Note: the PDK is modified. The flow below ran on ASAP7 with modified .lib files, in which the cells' delays, pin capacitances and power were randomly rescaled. The results are therefore not those of the original ASAP7. The other PDK files (.lef, .gds, wire RC) are unchanged.

## config.mk

```make
export PLATFORM = asap7
export DESIGN_NAME = conv_encoder
export DESIGN_NICKNAME = d
export VERILOG_FILES = /design/src/rtl/viterbi_pkg.sv /design/src/rtl/conv_parity.sv /design/src/rtl/conv_encoder.sv
export SDC_FILE = /design/constraint.sdc
export NUM_CORES = 1
export LEC_CHECK = 0
export BUFFER_PORTS_ARGS = -buffer_cell BUFx2_ASAP7_75t_R
export CAP_MARGIN = 20
export CORE_ASPECT_RATIO = 0.7
export CORE_MARGIN = 0.5
export CORE_UTILIZATION = 45
export CORNER = WC
export CTS_CLUSTER_DIAMETER = 50
export DETAILED_ROUTE_END_ITERATION = 8
export PLACE_DENSITY = 0.66
export SETUP_SLACK_MARGIN = 10.0
export SLEW_MARGIN = 10
export SYNTH_ARGS = -nofsm -noshare
export SYNTH_HDL_FRONTEND = slang
export SYNTH_SLANG_ARGS = --single-unit
export WC_NLDM_LIB_FILES = /design/modified/asap7sc7p5t_AO_RVT_SS_nldm_211120.lib /design/modified/asap7sc7p5t_INVBUF_RVT_SS_nldm_220122.lib /design/modified/asap7sc7p5t_OA_RVT_SS_nldm_211120.lib /design/modified/asap7sc7p5t_SIMPLE_RVT_SS_nldm_211120.lib /design/modified/asap7sc7p5t_SEQ_RVT_SS_nldm_220123.lib
```

## constraint.sdc

```tcl
# times in ps, capacitances in fF
create_clock -name clk -period 332 [get_ports clk]
set_input_delay 16.6 -clock clk [delete_from_list [all_inputs] [get_ports clk]]
set_output_delay 16.6 -clock clk [all_outputs]
set_load 5 [all_outputs]
```

## src/rtl/viterbi_pkg.sv

```systemverilog
// Code constants and FSM states shared by the K=5 rate-1/2 encoder and the
// decoder's branch-metric and trellis blocks.
package viterbi_pkg;

  localparam int K = 5;
  localparam int MEM = K - 1;

  // Tap vectors indexed by window position; bit K-1 is the newest bit.
  localparam logic [K-1:0] G0 = 5'b11001;
  localparam logic [K-1:0] G1 = 5'b10111;

  typedef enum logic [1:0] {
    IDLE,
    DATA,
    TAIL
  } enc_state_t;

  function automatic logic [K-1:0] make_window(input logic u, input logic [MEM-1:0] sr);
    return {u, sr};
  endfunction

endpackage

```

## src/rtl/conv_parity.sv

```systemverilog
// Combinational parity pair for one K-bit window: pair[1] from G0, pair[0] from G1.
module conv_parity
  import viterbi_pkg::*;
(
  input  logic [K-1:0] window,
  output logic [1:0]   pair
);

  logic [K-1:0] tap0;
  logic [K-1:0] tap1;

  generate
    for (genvar gi = 0; gi < K; gi++) begin : g_tap
      assign tap0[gi] = window[gi] & G0[gi];
      assign tap1[gi] = window[gi] & G1[gi];
    end
  endgenerate

  assign pair = {^tap0, ^tap1};

endmodule

```

## src/rtl/conv_encoder.sv

```systemverilog
// Framed rate-1/2 K=5 convolutional encoder with zero-tail termination and a
// single-entry output register that can accept and drain in the same cycle.
module conv_encoder
  import viterbi_pkg::*;
#(
  parameter int FRAME_LEN = 16
) (
  input  logic       clk,
  input  logic       rst,
  input  logic       in_bit,
  input  logic       in_valid,
  output logic       in_ready,
  output logic [1:0] enc_pair,
  output logic       out_valid,
  input  logic       out_ready,
  output logic       out_last,
  output logic       busy
);

  localparam int CW = $clog2(FRAME_LEN + 1);
  localparam logic [CW-1:0] LAST_CNT  = CW'(FRAME_LEN - 1);
  localparam logic [1:0]    TAIL_LAST = 2'(MEM - 1);

  enc_state_t     state_reg;
  logic [MEM-1:0] sr_reg;
  logic [CW-1:0]  count_reg;
  logic [1:0]     tail_reg;

  logic       slot_free;
  logic       accept;
  logic       tail_step;
  logic       load;
  logic       u;
  logic [K-1:0] window;
  logic [1:0] pair;

  assign slot_free = !out_valid || out_ready;
  assign in_ready  = slot_free && (state_reg != TAIL);
  assign accept    = in_valid && in_ready;
  assign tail_step = (state_reg == TAIL) && slot_free;
  assign load      = accept || tail_step;
  // Tail cycles flush the register with zeros.
  assign u         = accept && in_bit;
  assign window    = make_window(u, sr_reg);
  assign busy      = (state_reg != IDLE) || out_valid;

  conv_parity u_parity (
    .window (window),
    .pair   (pair)
  );

  always_ff @(posedge clk) begin
    if (rst) begin
      state_reg <= IDLE;
      sr_reg    <= '0;
      count_reg <= '0;
      tail_reg  <= '0;
      enc_pair  <= 2'b00;
      out_valid <= 1'b0;
      out_last  <= 1'b0;
    end else begin
      if (load) begin
        enc_pair  <= pair;
        out_valid <= 1'b1;
        out_last  <= tail_step && (tail_reg == TAIL_LAST);
        sr_reg    <= {u, sr_reg[MEM-1:1]};
      end else if (out_ready) begin
        out_valid <= 1'b0;
        out_last  <= 1'b0;
      end

      case (state_reg)
        IDLE: begin
          if (accept) begin
            count_reg <= CW'(1);
            tail_reg  <= '0;
            state_reg <= (FRAME_LEN == 1) ? TAIL : DATA;
          end
        end
        DATA: begin
          if (accept) begin
            if (count_reg == LAST_CNT) begin
              count_reg <= '0;
              state_reg <= TAIL;
            end else begin
              count_reg <= count_reg + CW'(1);
            end
          end
        end
        TAIL: begin
          if (slot_free) begin
            tail_reg <= tail_reg + 2'd1;
            if (tail_reg == TAIL_LAST) state_reg <= IDLE;
          end
        end
        default: state_reg <= IDLE;
      endcase
    end
  end

endmodule
```

## asap7_excerpts/config.mk

```make
# Excerpt of asap7/config.mk
# The design's config.mk overrides what is set with ?=.
export DONT_USE_CELLS          = *x1p*_ASAP7* *xp*_ASAP7*
export DONT_USE_CELLS          += SDF* ICG*
export IO_PLACER_H             ?= M4
export IO_PLACER_V             ?= M5
export MIN_ROUTING_LAYER       ?= M2
export MIN_CLK_ROUTING_LAYER   ?= M4
export MAX_ROUTING_LAYER       ?= M7
```

## asap7_excerpts/tech.lef

```lef
# Excerpt of asap7/lef/asap7_tech_1x_201209.lef
LAYER M2
  TYPE ROUTING ;
  DIRECTION HORIZONTAL ;
  WIDTH 0.018 ;
  PITCH 0.045 0.036 ;
END M2
LAYER M3
  TYPE ROUTING ;
  DIRECTION VERTICAL ;
  PITCH 0.036 ;
  WIDTH 0.018 ;
END M3
LAYER M4
  TYPE ROUTING ;
  DIRECTION HORIZONTAL ;
  PITCH 0.048 ;
  WIDTH 0.024 ;
END M4
LAYER M5
  TYPE ROUTING ;
  DIRECTION VERTICAL ;
  PITCH 0.048 ;
  WIDTH 0.024 ;
END M5
LAYER M6
  TYPE ROUTING ;
  DIRECTION HORIZONTAL ;
  PITCH 0.064 ;
  WIDTH 0.032 ;
END M6
LAYER M7
  TYPE ROUTING ;
  DIRECTION VERTICAL ;
  PITCH 0.064 ;
  WIDTH 0.032 ;
  TYPE ROUTING ;
  DIRECTION VERTICAL ;
END M7
# Excerpt of asap7/lef/asap7sc7p5t_28_R_1x_220121a.lef
SITE asap7sc7p5t
  CLASS CORE ;
  SIZE 0.054 BY 0.270 ;
END asap7sc7p5t
```

## asap7_excerpts/setRC.tcl

```tcl
# Excerpt of asap7/setRC.tcl
# kohm/um and fF/um, for estimates until the routed wires are extracted.
set_layer_rc -layer M2 -resistance 4.62311E-02 -capacitance 1.84542E-01
set_layer_rc -layer M3 -resistance 3.63251E-02 -capacitance 1.53955E-01
set_layer_rc -layer M4 -resistance 2.03083E-02 -capacitance 1.89434E-01
set_layer_rc -layer M5 -resistance 1.93005E-02 -capacitance 1.71593E-01
set_layer_rc -layer M6 -resistance 1.18619E-02 -capacitance 1.76146E-01
set_layer_rc -layer M7 -resistance 1.25311E-02 -capacitance 1.47030E-01
set_wire_rc -signal -resistance 3.23151E-02 -capacitance 1.73323E-01
set_wire_rc -clock -resistance 5.13971E-02 -capacitance 1.44549E-01
```

## asap7_excerpts/modified/cells.lib

```liberty
/* modified .lib: these are not the original PDK's values */
/* Excerpt of the modified library that the flow read. Cells: for some kinds of gate, the type with
   the most instances after synthesis of the first run. It also covers part of the worst setup path
   after layout of the first run. Some of that path's arcs have their delay table, with only the
   index points near the path's slews and loads. Where several tables fit an arc's edges, the
   slowest sets its delay; tables that set no delay on this path are left out. The other tables are
   samples, cut to their first index points. All files have the units and conditions of the first.
   Other cells, attributes and tables are omitted. */
/* /design/modified/asap7sc7p5t_AO_RVT_SS_nldm_211120.lib (modified) */
library (asap7sc7p5t_AO_RVT_SS_nldm_211120) {
  delay_model : table_lookup;
  capacitive_load_unit (1,ff);
  leakage_power_unit : "1pW";
  time_unit : "1ps";
  voltage_unit : "1V";
  nom_voltage : 0.63;
  lu_table_template (delay_template_7x7_x1) {
    variable_1 : input_net_transition;
    variable_2 : total_output_net_capacitance;
  }
  cell (AOI21x1_ASAP7_75t_R) {
    area : 0.11664;
    leakage_power () {
      value : 2622.72;
    }
    pin (Y) {
      direction : output;
      function : "(!A1 * !B) + (!A2 * !B)";
      max_capacitance : 23.04;
      timing () {
        related_pin : "A1";
        timing_sense : negative_unate;
        timing_type : combinational;
        cell_rise (delay_template_7x7_x1) {
          index_1 ("5, 10, 20");
          index_2 ("0.36, 0.72");
          values ( \
            "11.5627, 13.9226", \
            "12.7041, 15.0811", \
            "14.8641, 17.3572" \
          );
        }
      }
    }
    pin (A1) {
      direction : input;
      capacitance : 1.07063;
      rise_capacitance : 1.06164;
      fall_capacitance : 1.07063;
    }
    pin (A2) {
      direction : input;
      capacitance : 0.920766;
      rise_capacitance : 0.920766;
      fall_capacitance : 0.918427;
    }
    pin (B) {
      direction : input;
      capacitance : 1.109;
      rise_capacitance : 1.109;
      fall_capacitance : 1.10681;
    }
  }
}
/* /design/modified/asap7sc7p5t_INVBUF_RVT_SS_nldm_220122.lib (modified) */
library (asap7sc7p5t_INVBUF_RVT_SS_nldm_211120) {
  lu_table_template (delay_template_7x7_x1) {
    variable_1 : input_net_transition;
    variable_2 : total_output_net_capacitance;
  }
  power_lut_template (power_template_7x7_x1) {
    variable_1 : input_transition_time;
    variable_2 : total_output_net_capacitance;
  }
  cell (BUFx6f_ASAP7_75t_R) {
    area : 0.1458;
    leakage_power () {
      value : 12333.8;
    }
    pin (Y) {
      direction : output;
      function : "A";
      max_capacitance : 184.32;
      timing () {
        related_pin : "A";
        timing_sense : positive_unate;
        timing_type : combinational;
        cell_fall (delay_template_7x7_x1) {
          index_1 ("20, 40, 80");
          index_2 ("2.88, 5.76, 11.52");
          values ( \
            "26.2155, 29.2952, 34.4327", \
            "32.4768, 35.5775, 40.6881", \
            "41.6968, 45.0307, 50.4462" \
          );
        }
      }
    }
    pin (A) {
      direction : input;
      capacitance : 1.49978;
      rise_capacitance : 1.49978;
      fall_capacitance : 1.49815;
    }
  }
  cell (INVx1_ASAP7_75t_R) {
    area : 0.04374;
    leakage_power () {
      value : 756.659;
    }
    pin (Y) {
      direction : output;
      function : "!A";
      max_capacitance : 46.08;
      timing () {
        related_pin : "A";
        timing_sense : negative_unate;
        timing_type : combinational;
        cell_rise (delay_template_7x7_x1) {
          index_1 ("5, 10");
          index_2 ("0.72, 1.44, 2.88");
          values ( \
            "9.73731, 14.3308, 23.4011", \
            "11.4714, 16.0966, 25.1773" \
          );
        }
      }
      internal_power () {
        related_pin : "A";
        rise_power (power_template_7x7_x1) {
          index_1 ("5, 10, 20");
          index_2 ("0.72, 1.44, 2.88");
          values ( \
            "0.0699912, 0.0710717, 0.0718398", \
            "0.0679904, 0.0695305, 0.0704359", \
            "0.0656979, 0.0667627, 0.0678973" \
          );
        }
      }
    }
    pin (A) {
      direction : input;
      capacitance : 0.601917;
      rise_capacitance : 0.601917;
      fall_capacitance : 0.601236;
    }
  }
}
/* /design/modified/asap7sc7p5t_OA_RVT_SS_nldm_211120.lib (modified) */
library (asap7sc7p5t_OA_RVT_SS_nldm_211120) {
  lu_table_template (delay_template_7x7_x1) {
    variable_1 : input_net_transition;
    variable_2 : total_output_net_capacitance;
  }
  power_lut_template (power_template_7x7_x1) {
    variable_1 : input_transition_time;
    variable_2 : total_output_net_capacitance;
  }
  cell (OA211x2_ASAP7_75t_R) {
    area : 0.11664;
    leakage_power () {
      value : 2761.01;
    }
    pin (Y) {
      direction : output;
      function : "(A1 * B * C) + (A2 * B * C)";
      max_capacitance : 92.16;
      internal_power () {
        related_pin : "C";
        when : "(!A1 * A2 * B)";
        rise_power (power_template_7x7_x1) {
          index_1 ("5, 10");
          index_2 ("1.44, 2.88");
          values ( \
            "0.0778702, 0.0799108", \
            "0.077504, 0.0795506" \
          );
        }
      }
    }
    pin (A1) {
      direction : input;
      capacitance : 0.624475;
      rise_capacitance : 0.621075;
      fall_capacitance : 0.624475;
    }
    pin (A2) {
      direction : input;
      capacitance : 0.664336;
      rise_capacitance : 0.664336;
      fall_capacitance : 0.663715;
    }
    pin (B) {
      direction : input;
      capacitance : 0.50362;
      rise_capacitance : 0.50362;
      fall_capacitance : 0.49671;
    }
    pin (C) {
      direction : input;
      capacitance : 0.517715;
      rise_capacitance : 0.517715;
      fall_capacitance : 0.508211;
    }
  }
  cell (OA21x2_ASAP7_75t_R) {
    area : 0.10206;
    pin (Y) {
      direction : output;
      function : "(A1 * B) + (A2 * B)";
      max_capacitance : 92.16;
      timing () {
        related_pin : "B";
        timing_sense : positive_unate;
        timing_type : combinational;
        when : "(A1 * !A2)";
        cell_fall (delay_template_7x7_x1) {
          index_1 ("10, 20");
          index_2 ("2.88, 5.76, 11.52");
          values ( \
            "30.1956, 37.695, 51.6166", \
            "33.8253, 41.335, 55.2657" \
          );
        }
      }
    }
    pin (A1) {
      direction : input;
      capacitance : 0.707947;
      rise_capacitance : 0.701497;
      fall_capacitance : 0.707947;
    }
    pin (A2) {
      direction : input;
      capacitance : 0.749235;
      rise_capacitance : 0.749235;
      fall_capacitance : 0.74816;
    }
    pin (B) {
      direction : input;
      capacitance : 0.733619;
      rise_capacitance : 0.733619;
      fall_capacitance : 0.725255;
    }
  }
}
/* /design/modified/asap7sc7p5t_SIMPLE_RVT_SS_nldm_211120.lib (modified) */
library (asap7sc7p5t_SIMPLE_RVT_SS_nldm_211120) {
  lu_table_template (delay_template_7x7_x1) {
    variable_1 : input_net_transition;
    variable_2 : total_output_net_capacitance;
  }
  cell (AND2x2_ASAP7_75t_R) {
    area : 0.08748;
    leakage_power () {
      value : 3523.2;
    }
    pin (Y) {
      direction : output;
      function : "(A * B)";
      max_capacitance : 92.16;
      timing () {
        related_pin : "A";
        timing_sense : positive_unate;
        timing_type : combinational;
        cell_rise (delay_template_7x7_x1) {
          index_1 ("5, 10, 20");
          index_2 ("1.44, 2.88, 5.76");
          values ( \
            "24.6485, 29.5908, 38.2957", \
            "25.8906, 30.8305, 39.5414", \
            "28.1724, 33.0969, 41.8052" \
          );
        }
      }
    }
    pin (A) {
      direction : input;
      capacitance : 0.572795;
      rise_capacitance : 0.572795;
      fall_capacitance : 0.559557;
    }
    pin (B) {
      direction : input;
      capacitance : 0.627697;
      rise_capacitance : 0.627057;
      fall_capacitance : 0.627697;
    }
  }
  cell (NAND2x1_ASAP7_75t_R) {
    area : 0.08748;
    leakage_power () {
      value : 1621.64;
    }
    pin (Y) {
      direction : output;
      function : "(!A) + (!B)";
      max_capacitance : 46.08;
      timing () {
        related_pin : "A";
        timing_sense : negative_unate;
        timing_type : combinational;
        cell_rise (delay_template_7x7_x1) {
          index_1 ("5, 10, 20");
          index_2 ("0.72, 1.44");
          values ( \
            "10.7183, 14.1169", \
            "11.8956, 15.3234", \
            "14.4288, 17.8358" \
          );
        }
      }
    }
    pin (A) {
      direction : input;
      capacitance : 1.35035;
      rise_capacitance : 1.35035;
      fall_capacitance : 1.30293;
    }
    pin (B) {
      direction : input;
      capacitance : 1.34969;
      rise_capacitance : 1.34955;
      fall_capacitance : 1.34969;
    }
  }
  cell (NOR2x1_ASAP7_75t_R) {
    area : 0.08748;
    leakage_power () {
      value : 1406.63;
    }
    pin (Y) {
      direction : output;
      function : "(!A * !B)";
      max_capacitance : 46.08;
      timing () {
        related_pin : "A";
        timing_sense : negative_unate;
        timing_type : combinational;
        cell_rise (delay_template_7x7_x1) {
          index_1 ("5, 10");
          index_2 ("0.72, 1.44");
          values ( \
            "12.6897, 16.9213", \
            "14.1749, 18.4379" \
          );
        }
      }
    }
    pin (A) {
      direction : input;
      capacitance : 1.08124;
      rise_capacitance : 1.05006;
      fall_capacitance : 1.08124;
    }
    pin (B) {
      direction : input;
      capacitance : 1.099;
      rise_capacitance : 1.099;
      fall_capacitance : 1.09702;
    }
  }
  cell (OR2x6_ASAP7_75t_R) {
    area : 0.17496;
    pin (Y) {
      direction : output;
      function : "(A) + (B)";
      max_capacitance : 184.32;
      timing () {
        related_pin : "B";
        timing_sense : positive_unate;
        timing_type : combinational;
        cell_fall (delay_template_7x7_x1) {
          index_1 ("20, 40");
          index_2 ("2.88, 5.76");
          values ( \
            "49.1142, 54.0728", \
            "54.7365, 59.6837" \
          );
        }
      }
    }
    pin (A) {
      direction : input;
      capacitance : 1.13924;
      rise_capacitance : 1.13924;
      fall_capacitance : 1.13835;
    }
    pin (B) {
      direction : input;
      capacitance : 1.12207;
      rise_capacitance : 1.10381;
      fall_capacitance : 1.12207;
    }
  }
  cell (OR4x1_ASAP7_75t_R) {
    area : 0.10206;
    leakage_power () {
      value : 1508.11;
    }
    pin (Y) {
      direction : output;
      function : "(A) + (B) + (C) + (D)";
      max_capacitance : 46.08;
    }
    pin (A) {
      direction : input;
      capacitance : 0.664786;
      rise_capacitance : 0.664786;
      fall_capacitance : 0.661404;
    }
    pin (B) {
      direction : input;
      capacitance : 0.611856;
      rise_capacitance : 0.604177;
      fall_capacitance : 0.611856;
    }
    pin (C) {
      direction : input;
      capacitance : 0.607024;
      rise_capacitance : 0.597536;
      fall_capacitance : 0.607024;
    }
    pin (D) {
      direction : input;
      capacitance : 0.629935;
      rise_capacitance : 0.618349;
      fall_capacitance : 0.629935;
    }
  }
  cell (XNOR2x2_ASAP7_75t_R) {
    area : 0.16038;
    leakage_power () {
      value : 4788.74;
    }
    pin (Y) {
      direction : output;
      function : "(A * B) + (!A * !B)";
      max_capacitance : 92.16;
      timing () {
        related_pin : "A";
        timing_sense : positive_unate;
        timing_type : combinational;
        when : "B";
        cell_rise (delay_template_7x7_x1) {
          index_1 ("5, 10, 20");
          index_2 ("1.44, 2.88, 5.76");
          values ( \
            "31.9036, 37.7915, 47.9646", \
            "33.2277, 39.1176, 49.2917", \
            "35.8372, 41.7163, 51.8936" \
          );
        }
      }
    }
    pin (A) {
      direction : input;
      capacitance : 1.18187;
      rise_capacitance : 1.1808;
      fall_capacitance : 1.18187;
    }
    pin (B) {
      direction : input;
      capacitance : 1.12502;
      rise_capacitance : 1.12502;
      fall_capacitance : 1.01348;
    }
  }
}
/* /design/modified/asap7sc7p5t_SEQ_RVT_SS_nldm_220123.lib (modified) */
library (asap7sc7p5t_SEQ_RVT_SS_nldm_220123) {
  lu_table_template (delay_template_7x7) {
    variable_1 : input_net_transition;
    variable_2 : total_output_net_capacitance;
  }
  power_lut_template (passive_power_template_7x1) {
    variable_1 : input_transition_time;
  }
  cell (DFFHQNx1_ASAP7_75t_R) {
    area : 0.2916;
    leakage_power () {
      value : 6957.61;
    }
    pin (QN) {
      direction : output;
      function : "IQN";
      max_capacitance : 46.08;
      timing () {
        related_pin : "CLK";
        timing_sense : non_unate;
        timing_type : rising_edge;
        cell_fall (delay_template_7x7) {
          index_1 ("20, 40, 80");
          index_2 ("0.72, 1.44, 2.88, 5.76");
          values ( \
            "62.475, 69.4503, 80.4387, 96.4429", \
            "68.2135, 75.1855, 86.1764, 102.183", \
            "77.1506, 84.1151, 95.1014, 111.107" \
          );
        }
      }
    }
    pin (CLK) {
      direction : input;
      capacitance : 0.571697;
      rise_capacitance : 0.571606;
      fall_capacitance : 0.571697;
      internal_power () {
        when : "(!D * !QN)";
        fall_power (passive_power_template_7x1) {
          index_1 ("5, 10, 20");
          values ( \
            "0.428737, 0.426739, 0.422847" \
          );
        }
      }
    }
    pin (D) {
      direction : input;
      capacitance : 0.671649;
      rise_capacitance : 0.671649;
      fall_capacitance : 0.663881;
    }
    ff (IQN,IQNN) {
      clocked_on : "CLK";
      next_state : "!D";
    }
  }
}
```

Results with the modified .lib:
After elaboration in Yosys (flattened, before gate mapping)

Index checks and enable logic that the tools add are counted.

Register bits: 17
Bits of input ports: 5
Logic and storage cells: 54

Add/subtract/negate cells: 2
Equal/unequal tests: 10
Muxes and demuxes: 16
Reductions and logical operators: 19

Operators by type and width:

| kind                                                                  | number |
|---|---|
| 5-bit 2-to-1 mux                                                      | 3 |
| 2-bit 2-to-1 mux                                                      | 7 |
| 2-bit != test, second input constant                                  | 5 |
| 5-bit case mux with 2 select lines                                    | 1 |
| 5-bit XOR reduction                                                   | 2 |
| 2-bit nonzero test                                                    | 4 |
| 2-bit case mux with 3 select lines                                    | 1 |
| 3-bit AND reduction                                                   | 2 |
| 5-bit by 1-bit adder with 5-bit output, second input constant         | 1 |
| 5-bit by 4-bit equality test with 1-bit output, second input constant | 1 |
| 1-bit logical AND                                                     | 5 |
| 5-bit AND reduction                                                   | 1 |
| 2-bit equality test, second input constant                            | 2 |
| 2-bit case mux with 2 select lines                                    | 1 |
| 1-bit logical OR                                                      | 3 |
| 1-bit 2-to-1 mux                                                      | 3 |
| 2-bit by 1-bit adder with 2-bit output, second input constant         | 1 |
| 2-bit by 1-bit equality test with 1-bit output, second input constant | 1 |
| 2-bit zero test                                                       | 1 |
| 2-bit by 1-bit != test with 1-bit output, second input constant       | 1 |
| 1-bit zero test                                                       | 1 |

Logic depth before layout (Yosys ltp)

Gate-level depths: netlist of the first run.

Depth in word-level cells: 6
Gate-level depth with buffers: 7

Hierarchy

A second synthesis of the first run with hierarchy kept.

Cell total of the unflattened synthesis: 99
Area total of the unflattened synthesis: 12.568 µm²

By module, submodules not included:

| module       | instances | cells an instance | area each (µm²) | sequential area each (µm²) |
|---|---|---|---|---|
| conv_encoder | 1         | 95                | 11.897          | 4.957 |
| conv_parity  | 1         | 4                 | 0.671           | 0.000 |

Least setup slack after synthesis of the first run

OpenSTA, ideal clock, no wires.

Kind: reg-to-reg
From: register state_reg[1]
To: register out_last
Arrival time: 289.6 ps
Setup slack: 17.4 ps
Cell stages (with the launch flop): 8
Buffers on the path: 2
Period minus slack after synthesis: 314.6 ps
Path through: DFFHQNx1 BUFx6f INVx3 AND2x4 OA21x2 BUFx3 OA33x2 NOR2x1

Word-level cells in the longest chain between the ends: 5
Elaborated cells on any way between the ends: 9

Ends and longest elaborated chain:

| what                                                          | line               | source |
|---|---|---|
| start, declared                                               | conv_encoder.sv:24 | `enc_state_t state_reg;` |
| start signal, assigned                                        | conv_encoder.sv:77 | `state_reg <= (FRAME_LEN == 1) ? TAIL : DATA;` |
| 2-bit != test                                                 | conv_encoder.sv:38 | `assign in_ready = slot_free && (state_reg != TAIL);` |
| 1-bit logical AND                                             | conv_encoder.sv:38 |  |
| 1-bit logical AND                                             | conv_encoder.sv:39 | `assign accept = in_valid && in_ready;` |
| 1-bit logical OR                                              | conv_encoder.sv:41 | `assign load = accept \|\| tail_step;` |
| 1-bit 2-to-1 mux / 2-bit nonzero test (equally long branches) | --                 |  |
| end signal, assigned                                          | conv_encoder.sv:65 | `out_last <= tail_step && (tail_reg == TAIL_LAST);` |
| end, declared                                                 | conv_encoder.sv:16 | `output logic out_last,` |

Parallel ways exist; a longest one is shown, timed or not.
A chain may end at the register's enable or synchronous reset.

Final worst setup path of the first run

From: register out_valid
To: output port in_ready

Word-level cells in the longest chain between the ends: 3

Ends and longest elaborated chain:

| what                   | line               | source |
|---|---|---|
| start, declared        | conv_encoder.sv:14 | `output logic out_valid,` |
| start signal, assigned | conv_encoder.sv:59 | `out_valid <= 1'b0;` |
| start signal, assigned | conv_encoder.sv:64 | `out_valid <= 1'b1;` |
| start signal, assigned | conv_encoder.sv:68 | `out_valid <= 1'b0;` |
| 1-bit zero test        | conv_encoder.sv:37 | `assign slot_free = !out_valid \|\| out_ready;` |
| 1-bit logical OR       | conv_encoder.sv:37 |  |
| 1-bit logical AND      | conv_encoder.sv:38 |  |
| end, declared          | conv_encoder.sv:12 | `output logic in_ready,` |

Every way passes these cells.

Use of the excerpt's cells after synthesis of the first run

Instances and area:

| cell type        | number | area (µm²) |
|---|---|---|
| DFFHQNx1         | 17     | 4.957 |
| INVx1            | 16     | 0.700 |
| OA211x2          | 7      | 0.816 |
| AND2x2           | 7      | 0.612 |
| OA21x2           | 6      | 0.612 |
| NOR2x1           | 6      | 0.525 |
| NAND2x1          | 5      | 0.437 |
| XNOR2x2          | 3      | 0.481 |
| AOI21x1          | 3      | 0.350 |
| BUFx6f           | 2      | 0.292 |
| OR4x1            | 2      | 0.204 |
| OR2x6            | 1      | 0.175 |
| other types (16) | 25     | 3.106 |
| total            | 100    | 13.268 |

Worst setup path after layout of the first run, arc by arc

Loads are pin plus wire capacitance. Wire resistance can move a delay away from a plain table lookup.

Kind: reg-to-output
Launch clock arrival: 63.6 ps

Arcs:

| cell type | arc       | transitions  | wire delay to the input (ps) | slew at the input (ps) | load (fF) | arc delay (ps) |
|---|---|---|---|---|---|---|
| DFFHQNx1  | CLK -> QN | rise -> fall | 0.0                          | 49.4                   | 1.95      | 81.1 |
| OR2x6     | B -> Y    | fall -> fall | 0.1                          | 38.8                   | 3.67      | 55.7 |
| BUFx6f    | A -> Y    | fall -> fall | 0.4                          | 22.1                   | 7.14      | 30.4 |
| OA21x2    | B -> Y    | fall -> fall | 1.8                          | 19.6                   | 3.74      | 35.8 |
| BUFx6f    | A -> Y    | fall -> fall | 0.3                          | 29.1                   | 5.12      | 31.3 |

Arrival time: 300.9 ps
Required time: 315.4 ps
Setup slack: 14.5 ps

Results with the modified .lib:
==> results of run 1 <==
==> cells in the mapped netlist, types with 3 or more instances <==
master	n
OA21x2	6
AOI21x1	3
NOR2x1	6
INVx1	16
AO21x1	3
AND3x1	6
NAND2x1	5
XNOR2x2	3
DFFHQNx1	17
AND2x2	7
OA211x2	7
==> cells in the final DEF, fill, tap and decap left out, drive strengths merged, types with 2 or more instances in the layout <==
cell	synthesis	layout
AOI21	3	3
NAND3	2	2
NAND2	5	5
BUF	5	30
OA211	7	7
AND2	8	8
OR4	2	2
INV	17	18
AO21	3	3
OA21	6	6
DFFHQN	17	17
NOR2	6	6
XNOR2	5	5
OAI21	2	2
AND3	6	6
==> critical path, cell delays in order, from the launching register on <==
cell      delay (ps)
DFFHQNx1          81
OR2x6             56
BUFx6f            30
OA21x2            36
BUFx6f            31
==> power groups by stage <==
stage           Clock, W  Combinational, W  Sequential, W
6_report       0.0000220         0.0000214      0.0000494
5_1_grt        0.0000238         0.0000225      0.0000495
4_1_cts        0.0000225         0.0000211      0.0000494
3_5_place_dp           0         0.0000199      0.0000516
3_3_place_gp           0         0.0000198      0.0000516
2_1_floorplan          0         0.0000168      0.0000515
==> worst max path at each step <==
stage / from / to / slack, ps / cells after the start
floorplan: state_reg[1] / out_last / 17 / 7
global placement: out_valid / enc_pair[0] / 16 / 5
detailed placement: out_valid / enc_pair[0] / 13 / 5
CTS: out_valid / in_ready / 12 / 4
global route: out_valid / in_ready / 6 / 4
finish: out_valid / in_ready / 15 / 4
==> repair_timing <==
action                                  in CTS  in global routing
gates resized for setup                      1                  1
endpoints found under the setup margin       2                  5
hold endpoints to repair                     2                  0
hold buffers                                 4                  0
pin swaps                                    1                  1
setup buffers                                3                  1
==> per-stage QoR <==
step           setup WS [ps]  std cells  instance area (um2)   power [W]    util
3_5_place_dp           12.67        146                15.03  0.00007145  0.5415
4_1_cts                12.30        157                15.82  0.00009304  0.5699
5_1_grt                6.236        158                15.95  0.00009586  0.5746
3_3_place_gp           16.23        146                15.03  0.00007134  0.5415
2_1_floorplan          17.41        100                13.27  0.00006830       -
6_report               14.52        158                15.95  0.00009273  0.5746
==> logic make-up after synthesis <==
kind of cell / after synthesis / synth area share
compound gates: 23 / 0.1923
buf+inv: 22 / 0.1121
flops: 17 / 0.3736
xor+xnor: 6 / 0.07473
simple gates: 32 / 0.2473
==> layout make-up <==
class,instances,area [um2],share of cell area
sequential,17,4.957,0.3108
tap,32,0.9331,0.05850
clock inverter,1,0.04374,0.002742
inverter,17,0.7727,0.04845
timing repair buffer,27,2.202,0.1380
clock buffer,3,0.2187,0.01371
multi-input combinational,61,6.823,0.4278
==> routing by layer <==
layer | track usage | part of all wire | vias up | routed length, um
M3 | 0.1392 | 0.48 | 43 | 92
M2 | 0.1447 | 0.41 | 480 | 80
M4 | 0.03280 | 0.088 | 9 | 17
M7 | 0 | 0 | - | 0
M5 | 0.009313 | 0.016 | 0 | 3
M6 | 0 | 0 | 0 | 0
M1 | - | - | 374 | -
==> out/results.md, run 1 <==
* **largest net degree at the start of global routing** 12
* **Area Overhead vs Synth** 20.22%
* **detailed-route DRC error count** 0
* **maximum level of the CTS H-tree** 1
* **sequential power share** 0.532
* **count of input and output buffers** 10
* **Min Hold Slack** 8.455 ps
* **antenna viol nets, final** 0
* **launching point of the worst reg2reg path** out_valid
* **Detail Placement HPWL** 143.8 um
* **cell depth of the worst min-delay path** 4
* **post-DR vias/cell** 5.734
* **unrepaired setup endpoints after global routing** yes
* **clock tree from TritonCTS** built
* **placer's final routability congestion estimate** 0.4739
* **root buffer cell** BUFx2
* **overall routed net length** 193 um
* **synthesized cell area** 13.27 um2
* **Slew Limit Headroom** 0.7905
* **Req. time, crit path** 315 ps
* **die area** 41.50 um2
* **core box area** 27.76 um2
* **Clk network pwr share** 0.237
* **First DRT Iteration DRCs** 11
* **global-route wire length before repair** 348 um
* **crit path max fanout** 7
* **switching pwr** 0.00003216 W
* **placement row count** 16
* **number of vias in the routed layout** 906
* **fraction of layout instances using a drive strength above 1** 0.4683
* **number of global-route vias before repair** 866
* **minimum period implied by the final worst setup slack** 317.5 ps
* **clock insertion delay at the later pin of the skew report** 64 ps
* **library cells used by synthesis** 28
* **flip-flop count of the largest register after layout** 5
* **CP endpoint kind** primary output
* **count of max-cap constraint violations** 0
* **R2R Path End** enc_pair[0]
* **final setup violating endpoints** 0
* **clock sinks** 17
* **CP arrival** 301 ps
* **fraction of registers with async set/reset** 0
* **combinational power share** 0.231
* **final slew viol count** 0
* **register-to-register setup slack** 17 ps
* **Die H** 5.542 um
* **I/O pin count** 11
* **post-synthesis register bit count** 17
* **Ant. Diodes** 0
* **worst voltage drop across the vdd grid** 1.803 mV
* **Post-Synthesis Cells** 100
* **overall die width** 7.489 um
* **top area cells in the synthesized netlist** DFFHQNx1, OA211x2, INVx1, AND2x2, OA21x2
* **number of iterations in the first detailed-routing pass** 2
* **initial core utilization** 0.4780
* **post-synthesis net count** 105
* **maximum number of buffers from clock root to sink** 2
* **fraction of the yosys area taken by sequential cells** 0.3736
* **sum of overflow across all layers after global routing** 0
* **WL/cell** 1.222 um
* **Final TNS setup** 0 ps
* **post-synthesis average cell area** 0.1327 um2
* **sort of element at the start of the critical path** register
* **TritonCTS buffer count** 3
* **total of warnings raised by yosys** 1
* **peak clock frequency supported by timing** 3.150 GHz
* **r2r worst-path depth** 5
* **post-synth top area cell** DFFHQNx1
* **Int Pwr** 0.00006023 W
* **Switching Fraction** 0.3468
* **Tightest Hold Check Type** in -> reg
* **hold violation total from the final report** 0
* **Total Nets Final** 132
* **fraction of the cycle the final worst path needs** 0.9563
* **path type of the worst setup path** reg -> out
* **clock-pin slew reported for the worst setup and hold paths after clock tree synthesis** 49 ps
* **FILL cells** 135
* **global routing usage summed across all routing layers** 0.06728
* **Power Dens Cells** 5814 mW/mm2
* **leakage** 337.6 nW
* **Worst Hold End** out_last
* **status** finished, final reports clean
* **HP Start** out_ready
* **flip-flop cell with the highest count after synthesis** DFFHQNx1
* **actual transition at the worst max-transition pin** 67.05 ps
* **clock skew** 6.653 ps
* **fraction of synthesized cell area taken by the top area cell type** 0.3736
Note: power is estimated with default switching activity, not from simulation.
==> run 2: changes to the inputs <==
PLACE_DENSITY = 0.79   (was 0.66)
clock period = 260 ps   (was 332 ps; I/O delays follow)
Results with the modified .lib:
==> run 2 against run 1 <==
Net effect:
- final cell count is 7.6% higher
- worst setup slack worse by 84 ps
- global-route usage is 0.37 points higher
- total power is 33% higher
- combinational power is 37% higher
- sequential power is 27% higher
- clock skew is 0.36 ps higher
- the flow now finishes with violations (setup timing)
==> out/results.md, run 2 (same netlist as run 1, synthesis figures left out) <==
* **fraction of the cycle the final worst path needs** 1.266
* **global routing usage summed across all routing layers** 0.07098, +0.003697
* **r2r worst-path depth** 5, unchanged
* **source of the critical timing path** out_valid
* **combinational power share** 0.238, +0.007
* **Total Nets Final** 144, +9.1%
* **Slew Limit Headroom** 0.8005, +0.01003
* **CP endpoint kind** primary output
* **Final TNS setup** -772.6 ps, -772.6 ps
* **root buffer cell** BUFx2
* **length of routed M3 wiring** 108 um, +17%
* **placement row count** 16, unchanged
* **crit path max fanout** 5, -2
* **number of global-route vias before repair** 896, +3.5%
* **hold violation total from the final report** 0, unchanged
* **clock-pin slew reported for the worst setup and hold paths after clock tree synthesis** 52 ps, +2 ps
* **minimum period implied by the final worst setup slack** 329.2 ps
* **capturing element of the worst setup path** in_ready
* **post-layout worst setup margin** -69.15 ps, -83.68 ps
* **wire length on M2** 92 um, +15%
* **fraction of layout instances using a drive strength above 1** 0.5290, +0.06073
* **summed area of non-filler cells in the final layout** 17.16 um2, +7.6%
* **Tightest Hold Check Type** in -> reg
* **launching point of the worst reg2reg path** out_valid
* **status** finished with violations
* **sort of element at the start of the critical path** register
* **cell with the largest stage delay on the worst path** DFFHQNx1
* **sum of overflow across all layers after global routing** 0, unchanged
* **worst voltage drop across the vdd grid** 1.954 mV, +8.4%
* **register-to-register setup slack** -59 ps, -76 ps
* **logic depth of the worst setup path including buffers** 5, +1
* **CP arrival** 316 ps, +15 ps
* **Power Dens Cells** 7192 mW/mm2, +24%
* **ordered cell list for the critical path** OR2x6 -> BUFx6f -> OA21x2 -> BUFx3 -> BUFx6f
* **number of non-filler instances in the completed layout** 170, +7.6%
* **initial core utilization** 0.4780, unchanged
* **final setup violating endpoints** 19, +19
* **core box area** 27.76 um2, unchanged
* **First DRT Iteration DRCs** 15, +4
* **global-route wire length before repair** 364 um, +4.6%
* **Most common cell on crit path** BUFx6f
* **Switching Fraction** 0.3604, +0.01357
* **peak clock frequency supported by timing** 3.038 GHz
* **TritonCTS buffer count** 3, unchanged
* **maximum level of the CTS H-tree** 1, unchanged
* **leakage** 402.0 nW, +19%
* **CP peak stage delay** 82 ps, about the same
* **sequential power share** 0.510, -0.022
* **maximum number of buffers from clock root to sink** 2, unchanged
* **final slew viol count** 0, unchanged
* **post-DR vias/cell** 5.406, -5.7%
* **wire length on M4** 16 um, -5.9%
* **number of iterations in the first detailed-routing pass** 3, +1
* **unrepaired setup endpoints after global routing** yes
* **die area** 41.50 um2, unchanged
* **placement-stage cell area** 15.88 um2, +5.6%
* **Detail Placement HPWL** 163.5 um, +14%
* **overall routed net length** 218 um, +13%
* **most frequent cells in the layout** BUFx2, DFFHQNx1, INVx1
* **switching pwr** 0.00004448 W, +38%
* **detailed-route DRC error count** 0, unchanged
* **actual transition at the worst max-transition pin** 63.84 ps, -3.210 ps
* **total power draw** 0.0001234 W, +33%
* **violations in the final reports** setup timing
* **clock skew** 7.018 ps, +0.3649 ps
* **placer's final routability congestion estimate** 0.5229, +10%
* **count of max-cap constraint violations** 0, unchanged
* **count of input and output buffers** 10, unchanged
* **R2R Path End** enc_pair[0]
* **WL/cell** 1.282 um, +5.0%
* **Die H** 5.542 um, unchanged
* **largest net degree at the start of global routing** 12, unchanged
* **clock tree from TritonCTS** built
* **Ant. Diodes** 0, unchanged
* **cell count after placement** 156, +6.8%
* **path type of the worst setup path** reg -> out
* **largest delay contributor family on the critical path** flip-flops
* **I/O pin count** 11, unchanged
* **Clk network pwr share** 0.252, +0.015
* **Area Overhead vs Synth** 29.34%
* **clock sinks** 17, unchanged
* **antenna viol nets, final** 0, unchanged
* **clock insertion delay at the later pin of the skew report** 67 ps, +3 ps
* **Int Pwr** 0.00007854 W, +30%
* **flip-flop count of the largest register after layout** 5, unchanged
* **overall die width** 7.489 um, unchanged
* **Req. time, crit path** 247 ps, -68 ps
* **commonest non-fill, non-tap cell in the layout** BUFx2
* **buffers and inverters on the worst path** 3, +1
* **number of vias in the routed layout** 919, +1.4%
==> run 2: worst min path at each step <==
stage	from	to	slack (ps)	cells past startpoint
finish	rst	out_valid	3	4
global route	rst	out_valid	3	4
global placement	rst	out_valid	38	2
detailed placement	rst	out_valid	38	2
floorplan	rst	out_valid	7	1
CTS	out_ready	out_last	0.2	4
==> run 2: power by group through the flow <==
stage | Clock (W) | Sequential (W) | Combinational, W
floorplan | 0 | 0.0000658 | 0.0000217
finish | 0.0000312 | 0.0000629 | 0.0000294
CTS | 0.0000315 | 0.0000629 | 0.0000290
detailed placement | 0 | 0.0000654 | 0.0000276
global placement | 0 | 0.0000653 | 0.0000273
global route | 0.0000329 | 0.0000631 | 0.0000306
==> run 2: metal layers <==
layer	global-route usage	vias to the layer above	share of wire
M1	-	399	-
M2	0.1492	477	0.42
M3	0.1494	38	0.50
M4	0.03479	5	0.073
M5	0.01048	0	0.0046
M6	0	0	0
M7	0	-	0
==> run 2: area by class of cell <==
| class | instances | area [um2] |
|---|---|---|
| Clock buffer | 3 | 0.2187 |
| Clock inverter | 1 | 0.07290 |
| Fill cell | 141 | 10.60 |
| Inverter | 17 | 0.7873 |
| Multi-Input combinational cell | 61 | 6.823 |
| Sequential cell | 17 | 4.957 |
| Tap cell | 32 | 0.9331 |
| Timing Repair Buffer | 39 | 3.368 |
==> run 2: worst min-delay path, cell delays in order <==
cell	delay [ps]
BUFx2	18
BUFx2	23
BUFx2	26
AOI21x1	12
==> run 2: timing repair <==
| action | in CTS | in global routing |
|---|---|---|
| gates resized for setup | 10 | 2 |
| hold buffers | 3 | 0 |
| endpoints found under the hold margin | 2 | 0 |
| pin swaps | 8 | 3 |
| setup buffers | 5 | 3 |
| endpoints found under the setup margin | 19 | 20 |
==> run 2: per-stage QoR <==
stage          hold slack, ps  worst slack (ps)    util
2_1_floorplan           6.980            -49.80       -
3_3_place_gp            37.75            -46.69  0.5720
3_5_place_dp            38.41            -51.97  0.5720
4_1_cts                0.2016            -68.21  0.6082
5_1_grt                 3.333            -75.95  0.6182
6_report                2.645            -69.15  0.6182
==> run 3: changes to the inputs <==
CORE_MARGIN = 1   (was 0.5)
Results with the modified .lib:
==> run 3 against run 2 <==
Net effect:
- the flow still finishes with violations (setup timing)
- worst setup slack better by 0.064 ps
- combinational power up 6%
- highest routed layer unchanged
- clock power is essentially flat
- clock-buffer cell count stayed put
- first-iteration DRC count up 6.7%
- global-route usage decreased by 1.2 points
- sequential share of layout area fell by 0.51 points
==> out/results.md, run 3 (same netlist as run 1, synthesis figures left out) <==
* **violations in the final reports** setup timing
* **sequential power share** 0.500, -0.010
* **Ant. Diodes** 0, unchanged
* **Tightest Hold Check Type** in -> reg
* **placer's final routability congestion estimate** 0.4950, -5.3%
* **r2r worst-path depth** 7, +2
* **crit path max fanout** 3, -2
* **total area of sequential cells** 4.957 um2, unchanged
* **path type of the worst setup path** reg -> reg
* **Area Overhead vs Synth** 31.65%
* **clock skew** 6.079 ps, -0.9397 ps
* **hold violation total from the final report** 0, unchanged
* **I/O pin count** 11, unchanged
* **post-layout worst setup margin** -69.09 ps, +0.06390 ps
* **WL/cell** 1.349 um, +5.2%
* **wire length on M2** 92 um, unchanged
* **fraction of layout instances using a drive strength above 1** 0.5357, +0.006729
* **placement row count** 16, unchanged
* **CP endpoint kind** register
* **clock sinks** 17, unchanged
* **First DRT Iteration DRCs** 16, +1
* **initial core utilization** 0.4780, unchanged
* **combinational power share** 0.249, +0.011
* **Total Nets Final** 146, +1.4%
* **Slew Limit Headroom** 0.7851, -0.01540
* **flip-flop count of the largest register after layout** 5, unchanged
* **core box area** 27.76 um2, unchanged
* **Power Dens Cells** 7179 mW/mm2, -0.19%
* **Die H** 6.542 um, +18%
* **clock insertion delay at the later pin of the skew report** 67 ps, about the same
* **Detail Placement HPWL** 171.9 um, +5.1%
* **final setup violating endpoints** 20, +1
* **cell depth of the worst min-delay path** 4, unchanged
* **Switching Fraction** 0.3627, +0.002318
* **number of iterations in the first detailed-routing pass** 2, -1
* **number of global-route vias before repair** 954, +6.5%
* **number of vias in the routed layout** 954, +3.8%
* **maximum level of the CTS H-tree** 1, unchanged
* **switching pwr** 0.00004548 W, +2.2%
* **leakage** 409.2 nW, +1.8%
* **CP arrival** 380 ps, +64 ps
* **FILL cells** 124, -12%
* **total power draw** 0.0001254 W, +1.6%
* **overall die width** 8.489 um, +13%
* **TritonCTS buffer count** 3, unchanged
* **most frequent cells in the layout** BUFx2, DFFHQNx1, INVx1
* **sum of overflow across all layers after global routing** 0, unchanged
* **clock tree from TritonCTS** built
* **fraction of the cycle the final worst path needs** 1.266, about the same
* **Clk network pwr share** 0.251, about the same
* **unrepaired setup endpoints after global routing** yes
* **length of routed M3 wiring** 115 um, +6.5%
* **die area** 55.54 um2, +34%
* **count of max-cap constraint violations** 0, unchanged
* **number of non-filler instances in the completed layout** 172, +1.2%
* **count of input and output buffers** 10, unchanged
* **peak clock frequency supported by timing** 3.039 GHz, about the same
* **commonest non-fill, non-tap cell in the layout** BUFx2
* **minimum period implied by the final worst setup slack** 329.1 ps, -0.06390 ps
* **final slew viol count** 0, unchanged
* **wire length on M4** 21 um, +31%
* **worst voltage drop across the vdd grid** 2.221 mV, +14%
* **maximum number of buffers from clock root to sink** 2, unchanged
* **Req. time, crit path** 311 ps, +64 ps
* **antenna viol nets, final** 0, unchanged
* **cell count after placement** 157, +0.64%
* **actual transition at the worst max-transition pin** 68.77 ps, +4.928 ps
* **root buffer cell** BUFx2
* **combined area of the multi-input logic cells** 6.823 um2, unchanged
* **post-DR vias/cell** 5.547, +2.6%
* **detailed-route DRC error count** 0, unchanged
* **global routing usage summed across all routing layers** 0.05910, -0.01188
* **largest net degree at the start of global routing** 12, unchanged
* **overall routed net length** 232 um, +6.4%
* **clock-pin slew reported for the worst setup and hold paths after clock tree synthesis** 54 ps, +2 ps
* **global-route wire length before repair** 404 um, +11%
* **status** finished with violations
* **sort of element at the start of the critical path** register
* **Int Pwr** 0.00007950 W, +1.2%
-- run 3: cell types whose count changed in the layout (fill, tap and decap cells not counted) --
cell,previous run,this run
BUFx6f,5,8
BUFx2,28,29
BUFx3,8,7
BUFx4f,1,0
-- run 3: cell type report --
cell class / instances / share of cell area
clock buffer: 3 / 0.01252
clock inverter: 1 / 0.004174
inverter: 17 / 0.04508
multi-input combinational: 61 / 0.3907
sequential: 17 / 0.2838
tap: 32 / 0.05342
timing repair buffer: 41 / 0.2104
-- run 3: final timing paths --
path,from,to,slack (ps)
min,rst,out_valid,0.6
max,out_valid,count_reg[1],-69
min reg2reg,count_reg[4],count_reg[4],70
max reg2reg,out_valid,count_reg[1],-69
-- run 3: power groups by stage --
stage / sequential, W / combinational [W] / clock, W
CTS: 0.0000627 / 0.0000305 / 0.0000314
finish: 0.0000627 / 0.0000312 / 0.0000315
global placement: 0.0000653 / 0.0000276 / 0
detailed placement: 0.0000654 / 0.0000280 / 0
floorplan: 0.0000658 / 0.0000217 / 0
global route: 0.0000629 / 0.0000326 / 0.0000331
-- run 3: per-stage QoR --
step / instance area (um2) / hold slack, ps / setup slack (ps) / TNS, ps / util
after floorplan: 13.34 / 6.980 / -49.80 / -523.6 / -
after global placement: 16.08 / 37.47 / -50.39 / -559.9 / 0.5793
after detailed placement: 16.08 / 38.31 / -53.99 / -613.5 / 0.5793
after CTS: 17.23 / 0.4588 / -65.99 / -822.4 / 0.6208
after global routing: 17.47 / 1.280 / -76.91 / -1037 / 0.6292
final: 17.47 / 0.6239 / -69.09 / -898.0 / 0.6292
-- run 3: critical path, cell delays in order, from the launching register on --
cell      delay, ps
DFFHQNx1         84
OR2x6            55
BUFx6f           26
BUFx6f           25
AND3x1           26
AND2x2           30
XNOR2x2          42
AND2x2           24
-- run 3: routing by layer --
metal  GRT usage  part of all wire
M2        0.1179              0.40
M3        0.1234              0.50
M4       0.03421             0.091
M5       0.01212            0.0086
M6             0                 0
M7             0                 0
-- run 3: what timing repair did --
action                     in CTS  in global routing
hold buffers                    4                  0
resized for setup               6                  3
setup buffers                   5                  2
pin swaps                       2                  2
hold endpoints to repair        2                  0
setup endpoints to repair      19                 20
